--- config.mk ---
export PLATFORM = ihp-sg13g2
export DESIGN_NAME = serial_subtractor
export DESIGN_NICKNAME = d
export VERILOG_FILES = /design/src/rtl/serial_subtractor.sv
export SDC_FILE = /design/constraint.sdc
export NUM_CORES = 1
export LEC_CHECK = 0
export BUFFER_PORTS_ARGS = -buffer_cell sg13g2_buf_2
export CORE_MARGIN = 20
export CORE_UTILIZATION = 52
export DETAILED_ROUTE_END_ITERATION = 6
export GPL_TIMING_DRIVEN = 1
export PLACE_DENSITY_LB_ADDON = 0.08
export RECOVER_POWER = 50
export SLEW_MARGIN = 30
export SYNTH_ARGS = -nofsm -noshare
export SYNTH_HDL_FRONTEND = slang
export SYNTH_SLANG_ARGS = --single-unit
--- constraint.sdc ---
create_clock -name clk -period 1.15 [get_ports clk]
set_input_delay 0.115 -clock clk [delete_from_list [all_inputs] [get_ports clk]]
set_output_delay 0.115 -clock clk [all_outputs]
set_load 0.01 [all_outputs]
--- src/rtl/serial_subtractor.sv ---
// Bit-serial subtractor: diff = a - b - bin, one bit per clock, LSB first.
// Optional two's-complement overflow output enabled by macro SERIAL_SUB_OVF_EN.
module serial_subtractor #(
   parameter int unsigned WIDTH = 8
) (
   input  logic             clk,
   input  logic             rst_n,
   input  logic             start,
   input  logic [WIDTH-1:0] a,
   input  logic [WIDTH-1:0] b,
   input  logic             bin,
   output logic             ready,
   output logic             busy,
   output logic             done,
   output logic [WIDTH-1:0] diff,
`ifdef SERIAL_SUB_OVF_EN
   output logic             ovf,
`endif
   output logic             bout
);

   localparam int unsigned CNT_W = (WIDTH > 1) ? $clog2(WIDTH) : 1;

   typedef enum logic [1:0] {
      IDLE  = 2'd0,
      SHIFT = 2'd1,
      DONE  = 2'd2
   } state_e;

   state_e             state_q, state_d;
   logic [WIDTH-1:0]   a_sr_q, a_sr_d;
   logic [WIDTH-1:0]   b_sr_q, b_sr_d;
   logic               brw_q, brw_d;
   logic [CNT_W-1:0]   cnt_q, cnt_d;
   logic [WIDTH-1:0]   diff_q, diff_d;
   logic               bout_q, bout_d;
   logic               ready_q, ready_d;
   logic               busy_q, busy_d;
   logic               done_q, done_d;
   logic               bit_d;
   logic               brw_nxt;
`ifdef SERIAL_SUB_OVF_EN
   logic               a_msb_q, a_msb_d;
   logic               b_msb_q, b_msb_d;
   logic               ovf_q, ovf_d;
`endif

   // Next-state, datapath and registered-output decode.
   // The minuend register doubles as the result register: difference bits
   // enter at the MSB as operand bits leave at the LSB.
   always_comb begin
      state_d = state_q;
      a_sr_d  = a_sr_q;
      b_sr_d  = b_sr_q;
      brw_d   = brw_q;
      cnt_d   = cnt_q;
      diff_d  = diff_q;
      bout_d  = bout_q;
`ifdef SERIAL_SUB_OVF_EN
      a_msb_d = a_msb_q;
      b_msb_d = b_msb_q;
      ovf_d   = ovf_q;
`endif
      bit_d   = a_sr_q[0] ^ b_sr_q[0] ^ brw_q;
      brw_nxt = (~a_sr_q[0] & b_sr_q[0]) | (~(a_sr_q[0] ^ b_sr_q[0]) & brw_q);

      case (state_q)
         IDLE: begin
            if (start) begin
               a_sr_d  = a;
               b_sr_d  = b;
               brw_d   = bin;
               cnt_d   = '0;
`ifdef SERIAL_SUB_OVF_EN
               a_msb_d = a[WIDTH-1];
               b_msb_d = b[WIDTH-1];
`endif
               state_d = SHIFT;
            end
         end
         SHIFT: begin
            a_sr_d = {bit_d, a_sr_q[WIDTH-1:1]};
            b_sr_d = {1'b0, b_sr_q[WIDTH-1:1]};
            brw_d  = brw_nxt;
            cnt_d  = CNT_W'(cnt_q + 1'b1);
            if (cnt_q == CNT_W'(WIDTH - 1)) begin
               cnt_d   = '0;
               diff_d  = {bit_d, a_sr_q[WIDTH-1:1]};
               bout_d  = brw_nxt;
`ifdef SERIAL_SUB_OVF_EN
               ovf_d   = (a_msb_q != b_msb_q) && (bit_d != a_msb_q);
`endif
               state_d = DONE;
            end
         end
         DONE:    state_d = IDLE;
         default: state_d = IDLE;
      endcase

      ready_d = (state_d == IDLE);
      busy_d  = (state_d == SHIFT);
      done_d  = (state_d == DONE);
   end

   always_ff @(posedge clk or negedge rst_n) begin
      if (!rst_n) begin
         state_q <= IDLE;
         a_sr_q  <= '0;
         b_sr_q  <= '0;
         brw_q   <= 1'b0;
         cnt_q   <= '0;
         diff_q  <= '0;
         bout_q  <= 1'b0;
         ready_q <= 1'b1;
         busy_q  <= 1'b0;
         done_q  <= 1'b0;
`ifdef SERIAL_SUB_OVF_EN
         a_msb_q <= 1'b0;
         b_msb_q <= 1'b0;
         ovf_q   <= 1'b0;
`endif
      end else begin
         state_q <= state_d;
         a_sr_q  <= a_sr_d;
         b_sr_q  <= b_sr_d;
         brw_q   <= brw_d;
         cnt_q   <= cnt_d;
         diff_q  <= diff_d;
         bout_q  <= bout_d;
         ready_q <= ready_d;
         busy_q  <= busy_d;
         done_q  <= done_d;
`ifdef SERIAL_SUB_OVF_EN
         a_msb_q <= a_msb_d;
         b_msb_q <= b_msb_d;
         ovf_q   <= ovf_d;
`endif
      end
   end

   assign ready = ready_q;
   assign busy  = busy_q;
   assign done  = done_q;
   assign diff  = diff_q;
   assign bout  = bout_q;
`ifdef SERIAL_SUB_OVF_EN
   assign ovf   = ovf_q;
`endif

endmodule

==> results by group, run 1 <==
Floorplan
  • Cell Rows: 18
  • Starting Density: 0.5563
  • Die H: 112.2 um
  • Core ar.: 4866 um2
  • Die area: ~13000 um2
  • Ports: 32
  • Die width: 112.2 um
  • Well Taps: 0

Synth
  • Post-synth design cell area: ~2700 um2
  • Seq/Total Area, Yosys: 0.5792
  • Cells after Synth: 134
  • Synth Net Count: 154
  • Syn. warnings: 1
  • #FFs+latches synth: 32
  • Prevailing post-synth register cell: dfrbpq_1
  • Netlist cell types: 25
  • Synth Area per Inst: 20.20 um2

Setup path
  • Worst-path maximum fanout: 8
  • Crit path buf inv count: 3
  • WS Path Type: reg -> reg
  • Worst setup EP type: flip-flop
  • CP cell instances: buf_1, buf_2, buf_1, o21ai_1, o21ai_1
  • Largest stage delay, worst path: 0.23 ns
  • WP data arrival: 1.14 ns
  • Crit path max-delay family: buffers and inverters
  • WP data required: 1.24 ns
  • Worst Setup Start Kind: flip-flop
  • Worst path slowest cell: dfrbpq_1

Final layout
  • Area delta synth->final: 13.54%
  • Final net count: around 200
  • Fillers: between 200 and 300
  • Post-Layout Cell Count: around 180
  • Share of cells above drive strength 1: 0.2320
  • Inserted Diodes: 0

Timing
  • Relative slew slack: 0.9011
  • Setup violators final: 0
  • Slew Limit Fails: 0
  • Final min period: 1.055 ns
  • Worst Max-Slew Pin Slew: around 0.25 ns
  • Clock skew: approximately 0.0045 ns
  • Setup tns final: 0 ns
  • RSZ-0062 raised after global routing: no
  • Fin crit share: 0.9178
  • Max-fanout violation count: 0
  • Fin. Hold Viols: 0
  • Max Clock Freq: 0.9475 GHz

Clocking
  • Clk slew on worst S/H paths: roughly 0.040 ns
  • Clock Latency Late Sink: about 0.22 ns
  • Sinks on Clock Net: 32
  • CTS Hold Bufs: 0
  • Clock Path Buffers: 2
  • Postcts setup bufs: 0
  • CTS HTree Levels: 3
  • Clk root buf: buf_4
  • CTS resizes: 0
  • TritonCTS Buffers: 9
  • CTS tree: done

Power
  • PD cells: 1283 nW/um2
  • Peak supply drop: 10.78 mV
  • Leakage Power: 0.1298 uW

Global route
  • First-pass GRT wire length: 7416 um
  • Grt total ovfl: 0
  • Total track usage: 0.05669
  • Largest net degree at the start of global routing: 9
  • Initial antenna violation count: 0
  • Vias in the first global route: 1187

Route
  • WL per Instance: between 20 and 30 um
  • First-pass DRT Iterations: 4
  • Final WL: about 4800 um
  • Initial DRC count: 66
  • Post-DRT Antenna Nets: 0
  • Vias per cell: 6.099
  • Vias: 1104
  • DR DRC count: 0

Place
  • HPWL Detailed: 3685 um
  • IO Port Bufs: 31
  • GPL Wtd Cong: 0.4952
  • Placed cells: 172

Run status
  • Status: finished clean

Min path
  • Hold Crit Class: in -> reg

Job
  • Max-Cap Viols: 0
tightest hold or removal path: stages:
cell and delay [ns]:
buf_2 0.06, nand3b_1 0.04, o21ai_1 0.05
power by group:
part           switching (uW)  internal (uW)
Sequential                222           2190
Combinational             489            511
Clock                     247            285
Total                     958           2980
kinds of logic after synthesis:
| kind of cell | synth area share |
|---|---|
| and+or+nand+nor | 0.06503 |
| muxes | 0.07374 |
| buffers and inverters | 0.07910 |
| AOI/OAI and AO/OA | 0.1922 |
| DFF | 0.5792 |
| xor gates and xnor gates | 0.01073 |
synthesized netlist by cell type (3+ instances only):
master | instances | area, um2
a22oi_1 | 14 | 151.9
buf_1 | 4 | 29.03
buf_8 | 3 | 70.76
dfrbpq_1 | 32 | 1568
inv_1 | 7 | 38.10
mux2_1 | 11 | 199.6
o21ai_1 | 35 | 317.5
or2_1 | 4 | 36.29
metal layers:
| metal | global-route usage | vias up | wire length [um] |
|---|---|---|---|
| Metal1 | - | 599 | - |
| Metal2 | 0.1475 | 497 | 2648 |
| Metal3 | 0.08720 | 8 | 2115 |
| Metal4 | 0 | 0 | 34 |
| Metal5 | 0 | - | 0 |
area by class of cell:
cell class / instances / area [um2] / area share
inverter: 9 / 59.88 / 0.01948
multi-input combinational: 84 / 925.3 / 0.3011
sequential: 32 / 1568 / 0.5100
timing repair buffer: 47 / 390.1 / 0.1269
clock buffer: 9 / 130.6 / 0.04250
path summary, 6_finish.rpt:
check,startpoint,endpoint,slack (ns),cells past startpoint
min in group asynchronous,rst_n,cnt_q[0]$_DFFE_PN0P_,0.21,1
worst max-delay path,done$_DFF_PN0_,b_sr_q[4]$_DFFE_PN0P_,0.09,5
worst max register to register,done$_DFF_PN0_,b_sr_q[4]$_DFFE_PN0P_,0.09,5
worst min register to register,b_sr_q[6]$_DFFE_PN0P_,b_sr_q[6]$_DFFE_PN0P_,0.30,2
max in group asynchronous,rst_n,diff[4]$_DFFE_PN0P_,0.62,2
worst min-delay path,b[7],b_sr_q[7]$_DFFE_PN0P_,0.08,3
cell usage in the layout, fill, tap and decap left out, drive strengths merged:
cell type and instances:
mux2 11, nand2 2, a21o 1, inv 9, nand2b 2, a22oi 14, a21oi 1, buf 56
or2 5, xnor2 2, o21ai 35, a221oi 2, nand3b 2, nor2 2, nor3 2, dfrbpq 32
nor2b 1, and2 2
per-stage QoR:
stage / instance area [um2] / worst slack, ns / util / hold WS (ns) / total power [uW]
after CTS: 3086 / 0.1267 / 0.6342 / 0.07716 / 3999
after global routing: 3074 / 0.01590 / 0.6316 / 0.08348 / 4158
final: 3074 / 0.09458 / 0.6316 / 0.07655 / 3943
after global placement: 2956 / 0.2051 / 0.6074 / 0.2814 / 3426
after floorplan: 2707 / 0.2649 / - / 0.2120 / 3162
after detailed placement: 2956 / 0.1333 / 0.6074 / 0.2889 / 3461
state kept, by name, summed over array words and instances (netlist names):
| signal | count |
|---|---|
| cnt_q | 3 |
| a_sr_q | 8 |
| ready | 1 |
| bout | 1 |
| state_q | 1 |
| done | 1 |
| diff | 8 |
| brw_q | 1 |
| b_sr_q | 8 |
Note: power is estimated with default switching activity, not from simulation.
==> run 2: changes to the inputs <==
==> constraint.sdc (replaced) <==
create_clock -name clk -period 1.15 [get_ports clk]
set_input_delay 0.345 -clock clk [delete_from_list [all_inputs] [get_ports clk]]
set_output_delay 0.345 -clock clk [all_outputs]
set_load 0.01 [all_outputs]
==> run 2 against run 1 <==
  * Flip-flop and latch count is the same
  * First-iteration DRC count shrank 9.1%
  * Routed wire length grew 2.1%
  * Cell area grew 0.65%
  * Global-route usage grew 0.058 points
  * Register-to-register slack gained 0.02 ns
  * Maximum frequency grew 2.1%
  * Critical path depth shrank 1
  * Via count grew 4.4%
  * Critical path type unchanged
  * Largest cell class unchanged
==> results by group, run 2 (same netlist as run 1, synthesis figures left out) <==
Timing
  • RSZ-0062 raised after global routing: no
  • Max-fanout violation count: 0 (unchanged)
  • Setup tns final: 0 ns (unchanged)
  • Relative slew slack: 0.9092 (+0.008146)
  • Final min period: 1.034 ns (-0.02157 ns)
  • Fin. Hold Viols: 0 (unchanged)
  • Fin crit share: 0.8990 (-0.01876)
  • Max Clock Freq: 0.9673 GHz (+2.1%)
  • Setup violators final: 0 (unchanged)
  • Clock skew: 0.002319 ns (-0.002162 ns)
  • Worst Max-Slew Pin Slew: 0.2276 ns (-0.02043 ns)
  • Slew Limit Fails: 0 (unchanged)

Setup path
  • WP data required: 1.23 ns (about the same)
  • WS Path Type: reg -> reg
  • WP data arrival: 1.11 ns (-0.03 ns)
  • Worst setup EP type: flip-flop
  • Worst Setup Start Kind: flip-flop
  • Worst-path maximum fanout: 8 (unchanged)

Clocking
  • CTS HTree Levels: 3 (unchanged)
  • Clock Path Buffers: 2 (unchanged)
  • Sinks on Clock Net: 32 (unchanged)
  • TritonCTS Buffers: 9 (unchanged)
  • Clk root buf: buf_4
  • Postcts setup bufs: 0 (unchanged)
  • Clock Latency Late Sink: 0.22 ns (about the same)
  • Clk slew on worst S/H paths: 0.04 ns (about the same)
  • CTS resizes: 0 (unchanged)
  • CTS tree: done
  • CTS Hold Bufs: 0 (unchanged)

Floorplan
  • Cell Rows: 18 (unchanged)
  • Core ar.: 4866 um2 (unchanged)
  • Ports: 32 (unchanged)
  • Die width: 112.2 um (unchanged)
  • Starting Density: 0.5563 (unchanged)
  • Well Taps: 0 (unchanged)
  • Die H: 112.2 um (unchanged)
  • Die area: 12580 um2 (unchanged)

Final layout
  • Final net count: 206 (+1.5%)
  • Post-Layout Cell Count: 184 (+1.7%)
  • Inserted Diodes: 0 (unchanged)
  • Share of cells above drive strength 1: 0.2337 (+0.001651)
  • Most frequent cells in the layout: 35 x o21ai_1, 32 x dfrbpq_1, 29 x buf_2, 21 x buf_1, 14 x a22oi_1
  • Area delta synth->final: 14.28%
  • Commonest non-fill, non-tap cell in the layout: o21ai_1

Place
  • HPWL Detailed: 3838 um (+4.1%)
  • Placed cells: 175 (+1.7%)
  • IO Port Bufs: 31 (unchanged)
  • GPL Wtd Cong: 0.5011 (+1.2%)

Route
  • Metal2 WL: 2657 um (+0.34%)
  • First-pass DRT Iterations: 4 (unchanged)
  • DR DRC count: 0 (unchanged)
  • WL per Instance: 26.63 um (+0.44%)
  • Initial DRC count: 60 (-9.1%)
  • Vias per cell: 6.266 (+2.7%)
  • Metal3 routed WL: 2160 um (+2.1%)
  • Final WL: 4899 um (+2.1%)
  • Metal4 wire len: 81 um (+140%)
  • Post-DRT Antenna Nets: 0 (unchanged)
  • Vias: 1153 (+4.4%)

Power
  • Leakage Power: 0.1273 uW (-2.0%)
  • PD cells: 1281 nW/um2 (-0.11%)
  • Peak supply drop: 11.09 mV (+2.9%)

Run status
  • Status: finished clean

Global route
  • Total track usage: 0.05727 (+0.0005844)
  • Initial antenna violation count: 0 (unchanged)
  • Grt total ovfl: 0 (unchanged)
  • Largest net degree at the start of global routing: 9 (unchanged)
  • Vias in the first global route: 1172 (-1.3%)
  • First-pass GRT wire length: 7444 um (+0.38%)

Job
  • Max-Cap Viols: 0 (unchanged)

Min path
  • Hold Crit Class: reg -> reg
[run 2: area by class of cell]
type,count,area (um2)
Clock buffer,9,130.6
Fill cell,257,1773
Inverter,9,54.43
Multi-Input combinational cell,84,925.3
Sequential cell,32,1568
Timing Repair Buffer,50,415.5
[run 2: critical path: stages, from the launching register on]
cell and delay, ns:
dfrbpq_1 0.26, buf_1 0.21, buf_1 0.20, a22oi_1 0.11
o21ai_1 0.11
[run 2: through the flow]
stage	instance area (um2)	util	hold slack, ns	setup slack (ns)	total power, uW
finish	3094	0.6357	0.3000	0.1161	3964
floorplan	2707	-	0.2700	0.2649	3162
global route	3094	0.6357	0.3005	0.02551	4182
global placement	2976	0.6115	0.2826	0.1410	3426
detailed placement	2976	0.6115	0.2909	0.08416	3470
CTS	3106	0.6383	0.3011	0.1231	4009
[run 2: power by group]
group          internal, uW  switching, uW  total, uW
Clock                   285            243        529
Sequential             2190            222       2410
Combinational           524            501       1030
[run 2: path summary, 6_finish.rpt]
check | slack, ns | cells past startpoint | to | from
max | 0.12 | 4 | b_sr_q[5]$_DFFE_PN0P_ | state_q[0]$_DFF_PN0_
min | 0.30 | 2 | diff[7]$_DFFE_PN0P_ | diff[7]$_DFFE_PN0P_
max reg2reg | 0.12 | 4 | b_sr_q[5]$_DFFE_PN0P_ | state_q[0]$_DFF_PN0_
min reg2reg | 0.30 | 2 | diff[7]$_DFFE_PN0P_ | diff[7]$_DFFE_PN0P_
max in group asynchronous | 0.43 | 2 | a_sr_q[5]$_DFFE_PN0P_ | rst_n
min in group asynchronous | 0.43 | 1 | b_sr_q[0]$_DFFE_PN0P_ | rst_n
[run 2: routing by layer]
layer   vias up  GRT usage  share of wire
Metal4        0          0          0.017
Metal2      524     0.1479           0.54
Metal5        -          0              0
Metal1      609          -              -
Metal3       20    0.08893           0.44
